--- src/rtl/alu_pkg.sv ---
// Shared ALU package: datapath width, divider state encoding and divide-by-zero constant.
package alu_pkg;

   localparam int unsigned ALU_W = 32;

   typedef enum logic [1:0] {
      ST_IDLE = 2'd0,
      ST_RUN  = 2'd1,
      ST_DONE = 2'd2
   } div_state_e;

   localparam logic [ALU_W-1:0] DIV_ZERO_QUOT = {ALU_W{1'b1}};

endpackage

--- src/rtl/seq_divider_32_if.sv ---
// Operand/result handshake bundle between the ALU issue logic and the sequential divider.
interface seq_divider_32_if #(
   parameter int unsigned N = alu_pkg::ALU_W
);
   logic         in_valid;
   logic         in_ready;
   logic [N-1:0] dividend;
   logic [N-1:0] divisor;
   logic         out_valid;
   logic         out_ready;
   logic [N-1:0] quotient;
   logic [N-1:0] remainder;
   logic         div_zero;

   modport master (
      output in_valid, dividend, divisor, out_ready,
      input  in_ready, out_valid, quotient, remainder, div_zero
   );

   modport slave (
      input  in_valid, dividend, divisor, out_ready,
      output in_ready, out_valid, quotient, remainder, div_zero
   );
endinterface

--- src/rtl/seq_divider_32_step.sv ---
// One restoring-division iteration built on the shared add/sub in subtract mode.
module alu_addsub #(
   parameter int unsigned W = 33
) (
   input  logic [W-1:0] a,
   input  logic [W-1:0] b,
   input  logic         sel,
   output logic [W-1:0] sum,
   output logic         cout
);
   localparam int unsigned WC = W + 1;

   // sel=1 gives a + ~b + 1; carry-out set means a >= b
   assign {cout, sum} = WC'(a) + WC'(b ^ {W{sel}}) + WC'(sel);
endmodule

module div_restore_step #(
   parameter int unsigned N = 32
) (
   input  logic [N-1:0] rem_in,
   input  logic         bit_in,
   input  logic [N-1:0] divisor,
   output logic [N-1:0] rem_out,
   output logic         q_bit
);
   localparam int unsigned W = N + 1;

   logic [W-1:0] trial_a;
   logic [W-1:0] trial_b;
   logic [W-1:0] trial;
   logic         cout;

   assign trial_a = {rem_in, bit_in};
   assign trial_b = {1'b0, divisor};

   alu_addsub #(.W(W)) u_addsub (
      .a    (trial_a),
      .b    (trial_b),
      .sel  (1'b1),
      .sum  (trial),
      .cout (cout)
   );

   // A non-negative trial always fits in N bits since the incoming remainder is below the divisor
   assign q_bit   = cout & ~trial[N];
   assign rem_out = q_bit ? trial[N-1:0] : trial_a[N-1:0];
endmodule

--- src/rtl/seq_divider_32.sv ---
// Iterative restoring divider, one quotient bit per clock, valid/ready on both sides.
// Optional two's-complement operation when SEQ_DIV_SIGNED_EN is defined.
module seq_divider_32
   import alu_pkg::*;
#(
   parameter int unsigned N = ALU_W
) (
   input  logic            clk,
   input  logic            rst_n,
   seq_divider_32_if.slave bus
);
   localparam int unsigned CW   = (N > 1) ? $clog2(N) : 1;
   localparam logic [CW-1:0] LAST = CW'(N - 1);

   div_state_e   state, state_next;
   logic [CW-1:0] count, count_next;
   logic [N-1:0] r_q, r_next, q_q, q_next, d_q, d_next;
   logic         dz_q, dz_next;
   logic         in_ready_q, in_ready_next;
   logic         out_valid_q, out_valid_next;
   logic [N-1:0] quot_q, quot_next, rem_q, rem_next;
   logic         div_zero_q, div_zero_next;
   logic [N-1:0] step_rem;
   logic         step_bit;
   logic         accept;
`ifdef SEQ_DIV_SIGNED_EN
   logic         neg_q_q, neg_q_next, neg_r_q, neg_r_next;

   function automatic logic [N-1:0] neg_if(input logic [N-1:0] x, input logic neg);
      return neg ? (~x + N'(1)) : x;
   endfunction
`endif

   div_restore_step #(.N(N)) u_step (
      .rem_in  (r_q),
      .bit_in  (q_q[N-1]),
      .divisor (d_q),
      .rem_out (step_rem),
      .q_bit   (step_bit)
   );

   assign accept = bus.in_valid && in_ready_q;

   // Next-state and datapath loads
   always_comb begin
      state_next     = state;
      count_next     = count;
      r_next         = r_q;
      q_next         = q_q;
      d_next         = d_q;
      dz_next        = dz_q;
      out_valid_next = out_valid_q;
      quot_next      = quot_q;
      rem_next       = rem_q;
      div_zero_next  = div_zero_q;
`ifdef SEQ_DIV_SIGNED_EN
      neg_q_next     = neg_q_q;
      neg_r_next     = neg_r_q;
`endif
      case (state)
         ST_IDLE: begin
            if (accept) begin
               r_next     = '0;
               count_next = '0;
               dz_next    = (bus.divisor == '0);
`ifdef SEQ_DIV_SIGNED_EN
               q_next     = neg_if(bus.dividend, bus.dividend[N-1]);
               d_next     = neg_if(bus.divisor, bus.divisor[N-1]);
               neg_q_next = bus.dividend[N-1] ^ bus.divisor[N-1];
               neg_r_next = bus.dividend[N-1];
`else
               q_next     = bus.dividend;
               d_next     = bus.divisor;
`endif
               state_next = (bus.divisor == '0) ? ST_DONE : ST_RUN;
            end
         end
         ST_RUN: begin
            r_next     = step_rem;
            q_next     = {q_q[N-2:0], step_bit};
            count_next = count + CW'(1);
            if (count == LAST) begin
               count_next = '0;
               state_next = ST_DONE;
            end
         end
         ST_DONE: begin
            if (!out_valid_q) begin
               out_valid_next = 1'b1;
               div_zero_next  = dz_q;
`ifdef SEQ_DIV_SIGNED_EN
               quot_next      = dz_q ? N'(DIV_ZERO_QUOT) : neg_if(q_q, neg_q_q);
               rem_next       = dz_q ? neg_if(q_q, neg_r_q) : neg_if(r_q, neg_r_q);
`else
               quot_next      = dz_q ? N'(DIV_ZERO_QUOT) : q_q;
               rem_next       = dz_q ? q_q : r_q;
`endif
            end else if (bus.out_ready) begin
               out_valid_next = 1'b0;
               state_next     = ST_IDLE;
            end
         end
         default: state_next = ST_IDLE;
      endcase
      in_ready_next = (state_next == ST_IDLE);
   end

   always_ff @(posedge clk) begin
      if (!rst_n) begin
         state       <= ST_IDLE;
         count       <= '0;
         r_q         <= '0;
         q_q         <= '0;
         d_q         <= '0;
         dz_q        <= 1'b0;
         in_ready_q  <= 1'b0;
         out_valid_q <= 1'b0;
         quot_q      <= '0;
         rem_q       <= '0;
         div_zero_q  <= 1'b0;
`ifdef SEQ_DIV_SIGNED_EN
         neg_q_q     <= 1'b0;
         neg_r_q     <= 1'b0;
`endif
      end else begin
         state       <= state_next;
         count       <= count_next;
         r_q         <= r_next;
         q_q         <= q_next;
         d_q         <= d_next;
         dz_q        <= dz_next;
         in_ready_q  <= in_ready_next;
         out_valid_q <= out_valid_next;
         quot_q      <= quot_next;
         rem_q       <= rem_next;
         div_zero_q  <= div_zero_next;
`ifdef SEQ_DIV_SIGNED_EN
         neg_q_q     <= neg_q_next;
         neg_r_q     <= neg_r_next;
`endif
      end
   end

   assign bus.in_ready  = in_ready_q;
   assign bus.out_valid = out_valid_q;
   assign bus.quotient  = quot_q;
   assign bus.remainder = rem_q;
   assign bus.div_zero  = div_zero_q;
endmodule

--- src/flat_wrapper.sv ---
// flat-port wrapper written by rule: the top's interface ports become plain ports
module seq_divider_32_flat import alu_pkg::*;
#(
   parameter int unsigned N = ALU_W
)
  (clk, rst_n, bus_in_valid, bus_dividend, bus_divisor, bus_out_ready, bus_in_ready, bus_out_valid, bus_quotient, bus_remainder, bus_div_zero);
  seq_divider_32_if #(.N(N)) bus_i ();
  input  logic clk;
  input  logic rst_n;
  input wire logic [$bits(bus_i.in_valid)-1:0] bus_in_valid;
  input wire logic [$bits(bus_i.dividend)-1:0] bus_dividend;
  input wire logic [$bits(bus_i.divisor)-1:0] bus_divisor;
  input wire logic [$bits(bus_i.out_ready)-1:0] bus_out_ready;
  output wire logic [$bits(bus_i.in_ready)-1:0] bus_in_ready;
  output wire logic [$bits(bus_i.out_valid)-1:0] bus_out_valid;
  output wire logic [$bits(bus_i.quotient)-1:0] bus_quotient;
  output wire logic [$bits(bus_i.remainder)-1:0] bus_remainder;
  output wire logic [$bits(bus_i.div_zero)-1:0] bus_div_zero;
  assign bus_i.in_valid = bus_in_valid;
  assign bus_i.dividend = bus_dividend;
  assign bus_i.divisor = bus_divisor;
  assign bus_i.out_ready = bus_out_ready;
  assign bus_in_ready = bus_i.in_ready;
  assign bus_out_valid = bus_i.out_valid;
  assign bus_quotient = bus_i.quotient;
  assign bus_remainder = bus_i.remainder;
  assign bus_div_zero = bus_i.div_zero;
  seq_divider_32 #(.N(N)) u_core (.clk(clk), .rst_n(rst_n), .bus(bus_i));
endmodule
--- config.mk ---
export PLATFORM = asap7
export DESIGN_NAME = seq_divider_32_flat
export DESIGN_NICKNAME = d
export VERILOG_FILES = /design/src/rtl/alu_pkg.sv /design/src/rtl/seq_divider_32_if.sv /design/src/rtl/seq_divider_32_step.sv /design/src/rtl/seq_divider_32.sv /design/src/flat_wrapper.sv
export SDC_FILE = /design/constraint.sdc
export NUM_CORES = 1
export LEC_CHECK = 0
export BUFFER_PORTS_ARGS = -buffer_cell BUFx2_ASAP7_75t_R
export CAP_MARGIN = 20
export CORE_MARGIN = 1
export CORE_UTILIZATION = 55
export CORNER = BC
export DETAILED_ROUTE_END_ITERATION = 12
export GPL_TIMING_DRIVEN = 0
export PLACE_DENSITY_LB_ADDON = 0.3
export SYNTH_ARGS = -nofsm -noshare
export SYNTH_HDL_FRONTEND = slang
export SYNTH_SLANG_ARGS = --single-unit
--- constraint.sdc ---
# times in ps, capacitances in fF
create_clock -name clk -period 650 [get_ports clk]
set_input_delay 0 -clock clk [delete_from_list [all_inputs] [get_ports clk]]
set_output_delay 0 -clock clk [all_outputs]
set_load 2 [all_outputs]
Yosys cells after proc, flatten, opt, wreduce, memory -nomap -nowiden
Index checks and enable logic that the tools add are counted.
{ "totals": {"output_inout_bits": 67, "word_cells": 48, "register_bits": 171} }
{ "classes": {"n_reduce_logical": 8, "n_addsub": 3, "mux": 18, "bitwise": 4, "eq_ne": 4} }
{ "ops": {"columns": ["cell", "n"], "rows": [
  ["$mux W32", 5],
  ["$pmux W32 S2", 2],
  ["$add A33 B33 Y34", 1],
  ["$add A34 B1 Y34 const B", 1],
  ["$not A32 Y33", 1],
  ["$logic_not A32 Y1", 1],
  ["$mux W2", 5],
  ["$mux W5", 2],
  ["$pmux W5 S2", 1],
  ["$pmux W2 S3", 1],
  ["$reduce_and A2 Y1", 3],
  ["$add A5 B1 Y5 const B", 1],
  ["$eq A5 B5 Y1 const B", 1],
  ["$logic_not A2 Y1", 2],
  ["$eq A2 B1 Y1 const B", 1],
  ["$eq A2 B2 Y1 const B", 1],
  ["$mux W1", 2],
  ["$ne A2 B1 Y1 const B", 1],
  ["$not A1 Y1", 2],
  ["$reduce_bool A2 Y1", 1],
  ["$and A1 B1 Y1", 1],
  ["$logic_and A1 B1 Y1", 1]
]} }

Longest topological paths before layout
Gate-level depths: netlist (run 1).
{ "logic_depth": {"depth_word": 7, "depth_mapped": 13, "depth_no_buf": 11} }

Cells and area by module
Synthesis (run 1) repeated with hierarchy kept, for this count alone.
{ "hier_totals": {"cells_unflattened": 1620, "area_unflattened_um2": 185.691} }
{ "by_module_without_submodules": {"columns": ["mod", "n_inst", "cells_each", "area_each_um2"], "rows": [
  ["seq_divider_32", 1, 996, 118.579],
  ["alu_addsub", 1, 546, 59.749],
  ["div_restore_step", 1, 78, 7.363]
]} }

Worst setup path before layout (run 1)
Ideal clock, no wire load.
{ "synth_timing": {"kind": "register -> register", "from": "register u_core.q_q[31]", "to": "register u_core.r_q[16]", "t_arrival_ps": 284.9, "period_less_slack_ps": 300.3, "path_buffers": 3, "path_stages_with_launch": 14, "setup_slack_ps": 349.7, "setup_ps": 15.4, "required_time_ps": 634.6, "path_cell_list": "DFFHQNx1 BUFx2 AND2x2 FAx1 MAJx2 OA211x2 OAI21x1 AO21x1 AND3x1 BUFx6f BUFx3 OA21x2 XNOR2x1 AO32x1"} }
{ "synth_between": {"elab_chain_cells": 6} }
{ "synth_lines": {"columns": ["item", "line_no", "source"], "rows": [
  ["from (decl)", "seq_divider_32.sv:17", "logic [N-1:0] r_q, r_next, q_q, q_next, d_q, d_next;"],
  ["from (signal assigned)", "seq_divider_32.sv:129", "q_q <= q_next;"],
  ["$add A33 B33 Y34 *", "seq_divider_32_step.sv:14", "assign {cout, sum} = WC'(a) + WC'(b ^ {W{sel}}) + WC'(sel);"],
  ["$add A34 B1 Y34 *", "seq_divider_32_step.sv:14", null],
  ["$not A1 Y1", "seq_divider_32_step.sv:45", "assign q_bit = cout & ~trial[N];"],
  ["$and A1 B1 Y1", "seq_divider_32_step.sv:45", null],
  ["$mux W32 *", "seq_divider_32_step.sv:46", "assign rem_out = q_bit ? trial[N-1:0] : trial_a[N-1:0];"],
  ["$pmux W32 S2 *", "seq_divider_32.sv:60", "case (state)"],
  ["to (signal assigned)", "seq_divider_32.sv:128", "r_q <= r_next;"],
  ["to (decl)", "seq_divider_32.sv:17", null]
]} }
Every way passes the cells marked *; elsewhere a longest branch is shown, timed or not.
A chain may end at the register's enable or synchronous reset.

Worst setup path after layout (run 1)
{ "layout_timing": {"from": "register u_core.d_q[0]", "to": "register u_core.q_q[0]"} }
{ "layout_between": {"elab_chain_cells": 6} }
{ "layout_lines": {"columns": ["item", "line_no", "source"], "rows": [
  ["from (decl)", "seq_divider_32.sv:17", null],
  ["from (signal assigned)", "seq_divider_32.sv:130", "d_q <= d_next;"],
  ["$not A32 Y33 (no source line) *", null, null],
  ["$add A33 B33 Y34 *", "seq_divider_32_step.sv:14", null],
  ["$add A34 B1 Y34 *", "seq_divider_32_step.sv:14", null],
  ["$not A1 Y1", "seq_divider_32_step.sv:45", null],
  ["$and A1 B1 Y1 *", "seq_divider_32_step.sv:45", null],
  ["$pmux W32 S2 *", "seq_divider_32.sv:60", null]
]} }
Marked as above.

==> impl_metrics.sql, run 1 <==
INSERT INTO impl_metrics (metric_group, metric, value, unit) VALUES
('outcome', 'status', 'complete, but fails checks', ''),
('outcome', 'failed_checks', 'hold timing', ''),
('sta', 'timing.final.crit_period', '331', 'ps'),
('sta', 'hold_violations', '1', ''),
('critical_path', 'setup.worst_path.end_class', 'flip-flop', ''),
('clock_tree', 'cts_max_level', '4', ''),
('sta', 'rsz0062_at_grt', 'false', ''),
('critical_path', 'slowest_stage', 'DFFHQNx1_ASAP7_75t_R', ''),
('critical_path', 'timing.setup.critical_path_class', 'flip-flop to flip-flop', ''),
('final_layout', 'layout.cell_area.non_filler', '190', 'um2'),
('sta', 'setup-violations-final', '0', ''),
('sta', 'slew_viol_final', '0', ''),
('yosys', 'synthesis.area', '152', 'um2'),
('clock_tree', 'worst_setup_hold_path_clk_slew', '18', 'ps'),
('sta', 'tightest_pin_transition', '68.7', 'ps'),
('grt', 'grt_max_degree', '20', ''),
('final_layout', 'drive_gt1_share', '53.8', '%'),
('grt', 'all_layer_gr_usage', '12.9', '%'),
('sta', 'postLayoutSetupSlackWorst', '319', 'ps'),
('critical_path', 'cp_common_cell', 'AND2x2_ASAP7_75t_R', ''),
('floorplanning', 'floorplan.io_pins', '135', ''),
('floorplanning', 'die_width', '18.6', 'um'),
('run', 'cap_viol_max_count', '0', ''),
('sta', 'hold-worst-slack', '-0.586', 'ps'),
('drt', 'drt_iter0_drc', '285', ''),
('critical_path', 'timing.critical_path.cells', 'INVx1 -> AND2x2 -> FAx1 -> MAJx2 -> OA211x2 -> OAI21x1 -> AO21x1 -> AOI21x1 -> OR2x2 -> BUFx3 -> AO222x2 -> BUFx2 -> AND2x2', ''),
('place', 'buffer_ports.inserted', '134', ''),
('sta', 'max-slew-margin-rel', '78.5', '%'),
('place', 'pre_cts_ws', '326', 'ps'),
('sta', 'post-route-period-util', '51.0', '%'),
('yosys', 'synthesis_warnings', '1', ''),
('sta', 'finalClockSkew', '7.75', 'ps'),
('grt', 'global_route_wire_length_before_repair', '5.77', 'mm'),
('drt', 'postRouteAntennaNets', '0', ''),
('yosys', 'synth-async-reset-ratio', '0', '%'),
('critical_path', 'critical_path_buf_inv_count', '3', ''),
('drt', 'routedWlPerCell', '2.14', 'um'),
('yosys', 'ys_seq_area_share', '32.8', '%'),
('grt', 'vias_in_the_first_global_route', '11700', ''),
('pwr', 'vdd_ir_drop_max', '0.00335', 'V'),
('drt', 'totalWireLength', '3.75', 'mm'),
('place', 'post_place_instance_area', '165', 'um2'),
('final_layout', 'post-route-util', '69.5', '%'),
('clock_tree', 'cts_tree', 'built', ''),
('final_layout', 'area_growth_syn_to_layout', '24.8', '%'),
('clock_tree', 'cts_post_setup_buffers_inserted', '0', ''),
('yosys', 'synth_area_leaders', 'DFFHQNx1_ASAP7_75t_R 33%, OA211x2_ASAP7_75t_R 9.2%, NAND2x1_ASAP7_75t_R 7.7%', ''),
('floorplanning', 'floorplan.rows', '61', ''),
('clock_tree', 'ctsRootBufferMaster', 'BUFx4_ASAP7_75t_R', ''),
('sta', 'setup_total_negative_slack', '0', 'ps'),
('floorplanning', 'coreArea', '273', 'um2'),
('yosys', 'synthesized_area_per_cell', '0.124', 'um2'),
('yosys', 'synthDistinctLibCells', '44', ''),
('clock_tree', 'cts-buffers-inserted', '17', ''),
('yosys', 'dominantRegCellSynth', 'DFFHQNx1_ASAP7_75t_R', ''),
('critical_path', 'arrival', '391', 'ps'),
('floorplanning', 'die_y_extent', '18.6', 'um'),
('yosys', 'netlist_instances', '1222', ''),
('critical_path', 'cp_data_required_time', '709', 'ps'),
('critical_path', 'cp_top_family', 'compound AO/OA/AOI/OAI gates', ''),
('critical_path', 'crit_path_start_kind', 'flip-flop', ''),
('final_layout', 'antenna_cells_inserted', '0', ''),
('critical_path', 'crit_fanout', '10', ''),
('clock_tree', 'cts.sink_count', '171', ''),
('place', 'place_congestion', '0.608', ''),
('drt', 'firstDrtPassIters', '4', ''),
('yosys', 'yosys.area.top_type_share', '32.8', '%'),
('floorplanning', 'die_area', '347', 'um2'),
('pwr', 'leakage', '137', 'nW'),
('clock_tree', 'ctsLongestPathBuffers', '2', ''),
('drt', 'route.detailed.vias_per_inst', '7.31', '');
final cells by class:
class,instances,area (um2),share of cell area (%)
Buffer,84,6.62,3.49
Clock buffer,18,3.60,1.90
Clock inverter,14,3.05,1.61
Inverter,155,6.79,3.58
Multi-Input combinational cell,812,88.8,46.8
Sequential cell,171,49.9,26.3
Tap cell,122,3.56,1.87
Timing Repair Buffer,378,27.6,14.5
registers in the layout (all words and copies together) (netlist names), 2 cells and up:
signal                flops
u_core.bus.quotient      32
u_core.r_q               32
u_core.bus.remainder     32
u_core.d_q               32
u_core.state              2
u_core.q_q               32
u_core.count              5
stage by stage:
stage	hold slack, ps	power (mW)	std cells
3_3_place_gp	23.2	0.842	1478
3_5_place_dp	23.4	0.845	1478
6_report	-0.586	1.26	1754
4_1_cts	0.0183	1.25	1740
5_1_grt	0.238	1.28	1754
2_1_floorplan	8.02	0.794	1222
cell usage after synthesis, drive strengths merged (9+ instances only):
cell type and instances:
XNOR2 58, NOR2 36, AO32 36, NAND2 133, AO22 14, OA21 28, MAJ 15, DFFHQN 171
OAI21 12, AOI21 9, AO222 32, OA211 120, AND2 101, BUF 84, INV 155, AND3 25
OR3 25, OR4 10, AO21 86, OR2 21
timing repair:
item	CTS	global route
hold endpoints to repair	95	14
gates resized for setup	0	0
hold buffers	230	14
cells in the final DEF, fill, tap and decap left out, drive strengths merged, types with 10 or more instances in the layout:
master / instances
AND2: 101
AND3: 25
AO21: 86
AO22: 14
AO222: 32
AO32: 36
BUF: 480
DFFHQN: 171
INV: 163
MAJ: 15
NAND2: 133
NOR2: 36
OA21: 28
OA211: 120
OAI21: 12
OR2: 21
OR3: 25
OR4: 10
XNOR2: 58
per-layer routing:
metal  vias to the layer above  track usage (%)  share of wire, %  routed length, um
M6                           0                0                 0                  0
M1                        5031                -                 -                  -
M7                           -                0                 0                  0
M2                        6836             30.4                37               1370
M4                          86             3.22                12                463
M3                         867             27.1                49               1840
M5                           2             1.99               1.9                 73
worst register-to-register path: stages, from the launching register on:
cell and delay (ps):
DFFHQNx1_ASAP7_75t_R 38, INVx1_ASAP7_75t_R 17, AND2x2_ASAP7_75t_R 20, FAx1_ASAP7_75t_R 20
MAJx2_ASAP7_75t_R 27, OA211x2_ASAP7_75t_R 29, OAI21x1_ASAP7_75t_R 23, AO21x1_ASAP7_75t_R 21
AOI21x1_ASAP7_75t_R 27, OR2x2_ASAP7_75t_R 25, BUFx3_ASAP7_75t_R 20, AO222x2_ASAP7_75t_R 34
BUFx2_ASAP7_75t_R 14, AND2x2_ASAP7_75t_R 13
power by group:
| part | switching, mW | total (mW) | internal, mW |
|---|---|---|---|
| sequential | 0.0184 | 0.439 | 0.421 |
| combinational | 0.199 | 0.436 | 0.237 |
| clock | 0.199 | 0.380 | 0.181 |
| total | 0.417 | 1.26 | 0.838 |
logic make-up after synthesis:
group	share of synthesized area [%]
xor+xnor	6.96
fa+ha+maj	1.43
simple gates	22.3
compound gates	27.7
flops	32.8
buf+inv	8.82
worst paths after layout:
kind	slack, ps	from	cells after the start	endpoint
min reg2reg	54	u_core.q_q[15]$_SDFFE_PN0P_	2	u_core.bus.quotient[15]$_SDFFE_PN0P_
max reg2reg	319	u_core.d_q[0]$_SDFFE_PN0P_	13	u_core.q_q[0]$_SDFFE_PN0P_
min	-0.6	bus_dividend[7]	6	u_core.q_q[7]$_SDFFE_PN0P_
max	319	u_core.d_q[0]$_SDFFE_PN0P_	13	u_core.q_q[0]$_SDFFE_PN0P_
No activity file was read; power rests on OpenSTA's default activity.
==> run 2: changes to the inputs <==
ABC_AREA = 1   (was unset)
CORE_UTILIZATION = 54   (was 55)
clock period = 278 ps   (was 650 ps; I/O delays follow)
==> run 2 against run 1 <==
Compared with the run above:
- the flow finishes with violations (setup timing)
- critical path type unchanged
- register-to-register slack worse by 320 ps
- flip-flop and latch count is the same
- routed wire length increased by 15%
- non-clock buffer count is 75 higher
- utilization is 0.21 points higher
- combinational power rose to 4.1 times the previous value
- global-route usage rose by 0.55 points
==> impl_metrics.sql, run 2 <==
INSERT INTO impl_metrics (metric_group, metric, value, unit) VALUES
('sta', 'slew_viol_final', '0', ''),
('final_layout', 'area_growth_syn_to_layout', '26.5', '%'),
('yosys', 'synthDistinctLibCells', '32', ''),
('yosys', 'synth_top_cells_by_count', '217 x INVx1_ASAP7_75t_R, 196 x NAND2x1_ASAP7_75t_R, 171 x DFFHQNx1_ASAP7_75t_R, 170 x OA21x2_ASAP7_75t_R, 162 x AOI21x1_ASAP7_75t_R', ''),
('sta', 'setup-violations-final', '2', ''),
('sta', 'hold_violations', '0', ''),
('final_layout', 'leading_cell_types_in_the_layout_fill_and_taps_excluded', '480 x BUFx2_ASAP7_75t_R, 213 x INVx1_ASAP7_75t_R, 190 x NAND2x1_ASAP7_75t_R', ''),
('pwr', 'leakage', '152', 'nW'),
('critical_path', 'setup.worst_path.start', 'u_core.d_q[23]$_SDFFE_PN0P_', ''),
('drt', 'vias', '14200', ''),
('yosys', 'synth.largest_area_cell', 'DFFHQNx1_ASAP7_75t_R', ''),
('place', 'place_congestion', '0.620', ''),
('drt', 'postRouteAntennaNets', '0', ''),
('yosys', 'synthMostInstantiatedCell', 'INVx1_ASAP7_75t_R', ''),
('hold_path', 'hp-class', 'input port to flip-flop', ''),
('sta', 'timing.final.crit_period', '280', 'ps'),
('critical_path', 'crit_fanout', '6', ''),
('clock_tree', 'cts_max_level', '4', ''),
('yosys', 'dominantRegCellSynth', 'DFFHQNx1_ASAP7_75t_R', ''),
('sta', 'max-slew-margin-rel', '83.0', '%'),
('clock_tree', 'ctsRootBufferMaster', 'BUFx4_ASAP7_75t_R', ''),
('drt', 'totalWireLength', '4.31', 'mm'),
('floorplanning', 'die_y_extent', '19.6', 'um'),
('floorplanning', 'coreArea', '302', 'um2'),
('grt', 'grt_max_degree', '17', ''),
('outcome', 'failed_checks', 'setup timing', ''),
('sta', 'finalClockSkew', '9.31', 'ps'),
('critical_path', 'arrival', '331', 'ps'),
('place', 'buffer_ports.inserted', '133', ''),
('clock_tree', 'clk_latency', '69', 'ps'),
('final_layout', 'num-nets-final', '1964', ''),
('yosys', 'synth_area_leaders', 'DFFHQNx1_ASAP7_75t_R 30%, AOI21x1_ASAP7_75t_R 11%, OA21x2_ASAP7_75t_R 10%', ''),
('yosys', 'synthesis_warnings', '1', ''),
('final_layout', 'layout.cell_area.non_filler', '211', 'um2'),
('drt', 'route.detailed.drc', '0', ''),
('drt', 'drt_iter0_drc', '204', ''),
('floorplanning', 'floorplan.initialDensity', '55.1', '%'),
('critical_path', 'setup.worst_path.end_class', 'flip-flop', ''),
('clock_tree', 'worst_setup_hold_path_clk_slew', '14', 'ps'),
('floorplanning', 'floorplan.io_pins', '135', ''),
('final_layout', 'post-route-util', '69.7', '%'),
('grt', 'global_route_wire_length_before_repair', '6.63', 'mm'),
('grt', 'all_layer_gr_usage', '13.5', '%'),
('sta', 'tightest_pin_transition', '54.5', 'ps'),
('yosys', 'synth-async-reset-ratio', '0', '%'),
('sta', 'post-route-period-util', '101', '%'),
('hold_path', 'hold_path_startpoint', 'bus_in_valid', ''),
('yosys', 'netlist_instances', '1422', ''),
('final_layout', 'fill_cells', '1452', ''),
('drt', 'routedWlPerCell', '2.12', 'um'),
('drt', 'route.detailed.vias_per_inst', '7.00', ''),
('critical_path', 'worstReg2RegStart', 'u_core.d_q[23]$_SDFFE_PN0P_', ''),
('critical_path', 'cp_data_required_time', '329', 'ps'),
('clock_tree', 'ctsLongestPathBuffers', '2', ''),
('pwr', 'vdd_ir_drop_max', '0.00758', 'V'),
('clock_tree', 'cts-buffers-inserted', '17', ''),
('yosys', 'ys_seq_area_share', '29.9', '%'),
('clock_tree', 'cts.sink_count', '171', ''),
('sta', 'max_freq', '3580', 'MHz'),
('yosys', 'postSynthNetCount', '1491', ''),
('outcome', 'status', 'complete, but fails checks', ''),
('grt', 'global_route.overflow_total', '0', ''),
('critical_path', 'crit_path_start_kind', 'flip-flop', ''),
('pwr', 'totalPowerFinal', '3.66', 'mW'),
('place', 'post_place_instance_area', '180', 'um2'),
('final_layout', 'drive_gt1_share', '47.6', '%'),
('yosys', 'yosys.area.top_type_share', '29.9', '%'),
('sta', 'rsz0062_at_grt', 'true', ''),
('yosys', 'synthesized_area_per_cell', '0.117', 'um2'),
('drt', 'firstDrtPassIters', '4', ''),
('place', 'hpwlAfterDp', '3.16', 'mm'),
('run', 'cap_viol_max_count', '0', ''),
('sta', 'postLayoutSetupSlackWorst', '-1.66', 'ps'),
('grt', 'vias_in_the_first_global_route', '13300', ''),
('yosys', 'synthesized_flop_and_latch_total', '171', ''),
('clock_tree', 'cts_tree', 'built', ''),
('floorplanning', 'die_area', '383', 'um2'),
('floorplanning', 'floorplan.rows', '64', ''),
('floorplanning', 'die_width', '19.6', 'um'),
('final_layout', 'commonest_non_fill_non_tap_cell_in_the_layout', 'BUFx2_ASAP7_75t_R', ''),
('final_layout', 'antenna_cells_inserted', '0', ''),
('pwr', 'p_per_area', '17400', 'mW/mm2'),
('yosys', 'synthesis.area', '167', 'um2'),
('critical_path', 'timing.setup.critical_path_class', 'flip-flop to flip-flop', '');
## run 2: area by class of cell
type	instances	area, um2	area share (%)
multi-input combinational	946	101	47.9
sequential	171	50.1	23.7
timing repair buffer	455	34.0	16.1
inverter	222	9.86	4.67
buffer	82	6.55	3.11
clock buffer	23	4.10	1.94
tap	128	3.73	1.77
clock inverter	9	1.57	0.747
## run 2: timing repair
item | 4_1_cts | 5_1_grt
gates resized for setup | 21 | 17
hold buffers | 277 | 1
setup buffers | 15 | 25
hold endpoints to repair | 134 | 2
cloned | 3 | 1
pin swaps | 9 | 26
setup endpoints to repair | 33 | 32
## run 2: power by group
part	internal, mW	leakage [nW]	switching (mW)
clock network	0.426	4.53	0.397
registers	0.996	28.7	0.0454
logic	0.781	118	1.01
total	2.20	152	1.46
## run 2: path summary, 6_finish.rpt
| check | slack [ps] | cells past startpoint | to |
|---|---|---|---|
| worst max register to register | -2 | 13 | u_core.r_q[7]$_SDFFE_PN0P_ |
| worst max-delay path | -2 | 13 | u_core.r_q[7]$_SDFFE_PN0P_ |
| worst min-delay path | 5 | 6 | u_core.q_q[0]$_SDFFE_PN0P_ |
| worst min register to register | 44 | 2 | u_core.bus.remainder[5]$_SDFFE_PN0P_ |
## run 2: critical path, stage by stage, from the launching register on
cell and delay [ps]:
DFFHQNx1_ASAP7_75t_R 47, INVx1_ASAP7_75t_R 20, NOR2x1_ASAP7_75t_R 17, OAI21x1_ASAP7_75t_R 18, OAI21x1_ASAP7_75t_R 14, AO21x1_ASAP7_75t_R 22, INVx1_ASAP7_75t_R 15, OAI21x1_ASAP7_75t_R 15
OAI21x1_ASAP7_75t_R 22, NAND2x2_ASAP7_75t_R 18, BUFx6f_ASAP7_75t_R 20, AOI21x1_ASAP7_75t_R 11, NAND2x1_ASAP7_75t_R 11, AOI21x1_ASAP7_75t_R 10
## run 2: layer usage
layer / wire length, um / global-route usage (%) / vias up / share of wire (%)
M1: - / - / 5528 / -
M2: 1550 / 30.6 / 7643 / 36
M3: 2160 / 28.6 / 959 / 50
M4: 483 / 3.04 / 113 / 11
M5: 110 / 2.88 / 2 / 2.6
M6: 0 / 0 / 2 / 0
M7: 2 / 0 / - / 0.046
## run 2: metrics by stage
step / setup TNS, ps / std cells / hold slack (ps) / worst slack [ps]
2_1_floorplan: -347 / 1422 / 5.57 / -14.7
3_3_place_gp: -1276 / 1683 / 18.1 / -46.3
3_5_place_dp: -1351 / 1683 / 18.1 / -47.7
4_1_cts: 0 / 2010 / 1.19 / 0.0588
5_1_grt: -110 / 2036 / 2.90 / -10.3
6_report: -1.73 / 2036 / 5.40 / -1.66
## run 2: kinds of logic after synthesis
| kind of cell | synth area share, % |
|---|---|
| compound gates | 33.1 |
| fa+ha+maj | 0.201 |
| buf+inv | 9.75 |
| xor+xnor | 6.99 |
| flops | 29.9 |
| simple gates | 20.0 |
==> run 3: changes to the inputs <==
HOLD_SLACK_MARGIN = 6.0   (was unset)
==> run 3 against run 2 <==
Compared with the run above:
- the run still ends with setup timing unresolved
- first-iteration DRC count grew 6.4%
- critical path depth is 1 higher
- utilization increased by 1.2 points
- via count is 1.6% higher
- hold slack gained 2.9 ps
- critical path type unchanged
- critical endpoint is now u_core.r_q[4]$_SDFFE_PN0P_
- largest cell class unchanged
==> impl_metrics.sql, run 3 (same netlist as run 2, synthesis figures left out) <==
INSERT INTO impl_metrics (metric_group, metric, value, unit) VALUES
('critical_path', 'crit_path_max_incr_delay', '47', 'ps'),
('critical_path', 'arrival', '333', 'ps'),
('final_layout', 'drive_gt1_share', '49.4', '%'),
('sta', 'setup-violations-final', '1', ''),
('sta', 'max_freq', '3580', 'MHz'),
('critical_path', 'crit_path_start_kind', 'flip-flop', ''),
('critical_path', 'r2r_setup_slack', '-2', 'ps'),
('sta', 'hold_violations', '0', ''),
('pwr', 'totalPowerFinal', '3.72', 'mW'),
('floorplanning', 'floorplan.initialDensity', '55.1', '%'),
('place', 'place_congestion', '0.620', ''),
('grt', 'global_route_wire_length_before_repair', '6.75', 'mm'),
('outcome', 'status', 'complete, but fails checks', ''),
('final_layout', 'num-nets-final', '2002', ''),
('pwr', 'p_per_area', '17400', 'mW/mm2'),
('grt', 'global_route.overflow_total', '0', ''),
('sta', 'slew_viol_final', '0', ''),
('floorplanning', 'die_area', '383', 'um2'),
('final_layout', 'commonest_non_fill_non_tap_cell_in_the_layout', 'BUFx2_ASAP7_75t_R', ''),
('drt', 'firstDrtPassIters', '4', ''),
('floorplanning', 'coreArea', '302', 'um2'),
('critical_path', 'timing.setup.critical_path_class', 'flip-flop to flip-flop', ''),
('final_layout', 'layout.cell_area.non_filler', '214', 'um2'),
('pwr', 'vdd_ir_drop_max', '0.00770', 'V'),
('drt', 'route.detailed.drc', '0', ''),
('drt', 'vias', '14500', ''),
('drt', 'postRouteAntennaNets', '0', ''),
('critical_path', 'timing.critical_path.cells', 'XNOR2x2 -> INVx1 -> NOR2x1 -> NAND2x1 -> NOR2x2 -> NAND2x2 -> INVx1 -> OAI21x1 -> NAND3x1 -> BUFx3 -> BUFx4f -> AOI21x1 -> OAI21x1 -> AOI21x1', ''),
('outcome', 'failed_checks', 'setup timing', ''),
('sta', 'post-route-period-util', '101', '%'),
('place', 'pre_cts_ws', '-47.7', 'ps'),
('sta', 'postLayoutSetupSlackWorst', '-1.50', 'ps'),
('final_layout', 'leading_cell_types_in_the_layout_fill_and_taps_excluded', '507 x BUFx2_ASAP7_75t_R, 213 x INVx1_ASAP7_75t_R, 181 x NAND2x1_ASAP7_75t_R', ''),
('critical_path', 'setup.worst_path.end_class', 'flip-flop', ''),
('place', 'hpwlAfterDp', '3.16', 'mm'),
('sta', 'timing.final.crit_period', '280', 'ps'),
('final_layout', 'fill_cells', '1394', ''),
('floorplanning', 'floorplan.rows', '64', ''),
('clock_tree', 'ctsRootBufferMaster', 'BUFx4_ASAP7_75t_R', ''),
('hold_path', 'hp-class', 'input port to flip-flop', ''),
('clock_tree', 'worst_setup_hold_path_clk_slew', '14', 'ps'),
('critical_path', 'cp_data_required_time', '331', 'ps'),
('place', 'post_place_instance_area', '180', 'um2'),
('grt', 'grt_max_degree', '17', ''),
('clock_tree', 'clk_latency', '68', 'ps'),
('drt', 'drt_iter0_drc', '217', ''),
('floorplanning', 'die_width', '19.6', 'um'),
('floorplanning', 'die_y_extent', '19.6', 'um'),
('sta', 'hold-worst-slack', '8.31', 'ps'),
('final_layout', 'area_growth_syn_to_layout', '28.6', '%'),
('floorplanning', 'floorplan.io_pins', '135', ''),
('grt', 'vias_in_the_first_global_route', '13500', ''),
('drt', 'totalWireLength', '4.44', 'mm'),
('run', 'cap_viol_max_count', '0', ''),
('clock_tree', 'ctsLongestPathBuffers', '2', ''),
('sta', 'finalClockSkew', '7.30', 'ps'),
('clock_tree', 'cts_max_level', '4', ''),
('pwr', 'leakage', '155', 'nW'),
('sta', 'max-slew-margin-rel', '82.8', '%'),
('critical_path', 'slowest_stage', 'DFFHQNx1_ASAP7_75t_R', ''),
('sta', 'rsz0062_at_grt', 'true', ''),
('final_layout', 'antenna_cells_inserted', '0', ''),
('clock_tree', 'cts-buffers-inserted', '17', ''),
('critical_path', 'crit_fanout', '10', ''),
('drt', 'routedWlPerCell', '2.14', 'um'),
('clock_tree', 'cts.sink_count', '171', ''),
('sta', 'tightest_pin_transition', '55.0', 'ps'),
('grt', 'all_layer_gr_usage', '13.8', '%'),
('clock_tree', 'cts_tree', 'built', ''),
('place', 'buffer_ports.inserted', '133', ''),
('drt', 'route.detailed.vias_per_inst', '6.98', '');
==> run 3: changes by cell type in the layout (fill, tap and decap cells not counted), sizes merged <==
cell  before  now
BUF      560  598
==> run 3: path summary, 6_finish.rpt <==
kind	from	to	depth (start not counted)
setup / recovery	u_core.d_q[30]$_SDFFE_PN0P_	u_core.r_q[4]$_SDFFE_PN0P_	14
hold / removal	bus_dividend[11]	u_core.q_q[11]$_SDFFE_PN0P_	7
setup reg to reg	u_core.d_q[30]$_SDFFE_PN0P_	u_core.r_q[4]$_SDFFE_PN0P_	14
hold reg to reg	u_core.q_q[5]$_SDFFE_PN0P_	u_core.bus.remainder[5]$_SDFFE_PN0P_	2
==> run 3: power breakdown <==
group	leakage (nW)	internal, mW	switching [mW]
combinational	122	0.801	1.05
clock	4.53	0.426	0.401
sequential	29.0	0.997	0.0455
total	155	2.22	1.50
==> run 3: layer usage <==
| layer | routed length, um | GRT usage, % |
|---|---|---|
| M2 | 1560 | 30.8 |
| M5 | 118 | 3.01 |
| M6 | 0 | 0.0164 |
| M4 | 516 | 3.52 |
| M7 | 4 | 0.366 |
| M3 | 2240 | 29.0 |
==> run 3: final cells by class <==
type                       count  area [um2]  area share, %
buffer                        82        6.52           3.04
clock buffer                  23        4.10           1.91
clock inverter                 9        1.57          0.735
inverter                     222        9.86           4.60
multi-input combinational    946         101           47.3
sequential                   171        50.1           23.4
tap                          128        3.73           1.74
timing repair buffer         493        36.9           17.2
==> run 3: metrics by stage <==
step	instances	utilization (%)	TNS (ps)
floorplan	1422	-	-347
global placement	1683	59.6	-1276
detailed placement	1683	59.6	-1351
CTS	2037	69.5	0
global route	2074	70.9	-140
finish	2074	70.9	-1.50
==> run 3: what timing repair did <==
action,4_1_cts,5_1_grt
setup buffers,15,36
hold endpoints to repair,134,1
pin swaps,9,35
setup endpoints to repair,33,32
gates resized for setup,21,30
hold buffers,304,1
cloned,3,1
==> run 3: worst max-delay path, delay by kind of cell, from the launching register on <==
family	cells	cell delay (ps)
compound gates	4	43
simple gates	5	79
buf+inv	4	59
flops	1	47
xor+xnor	1	33
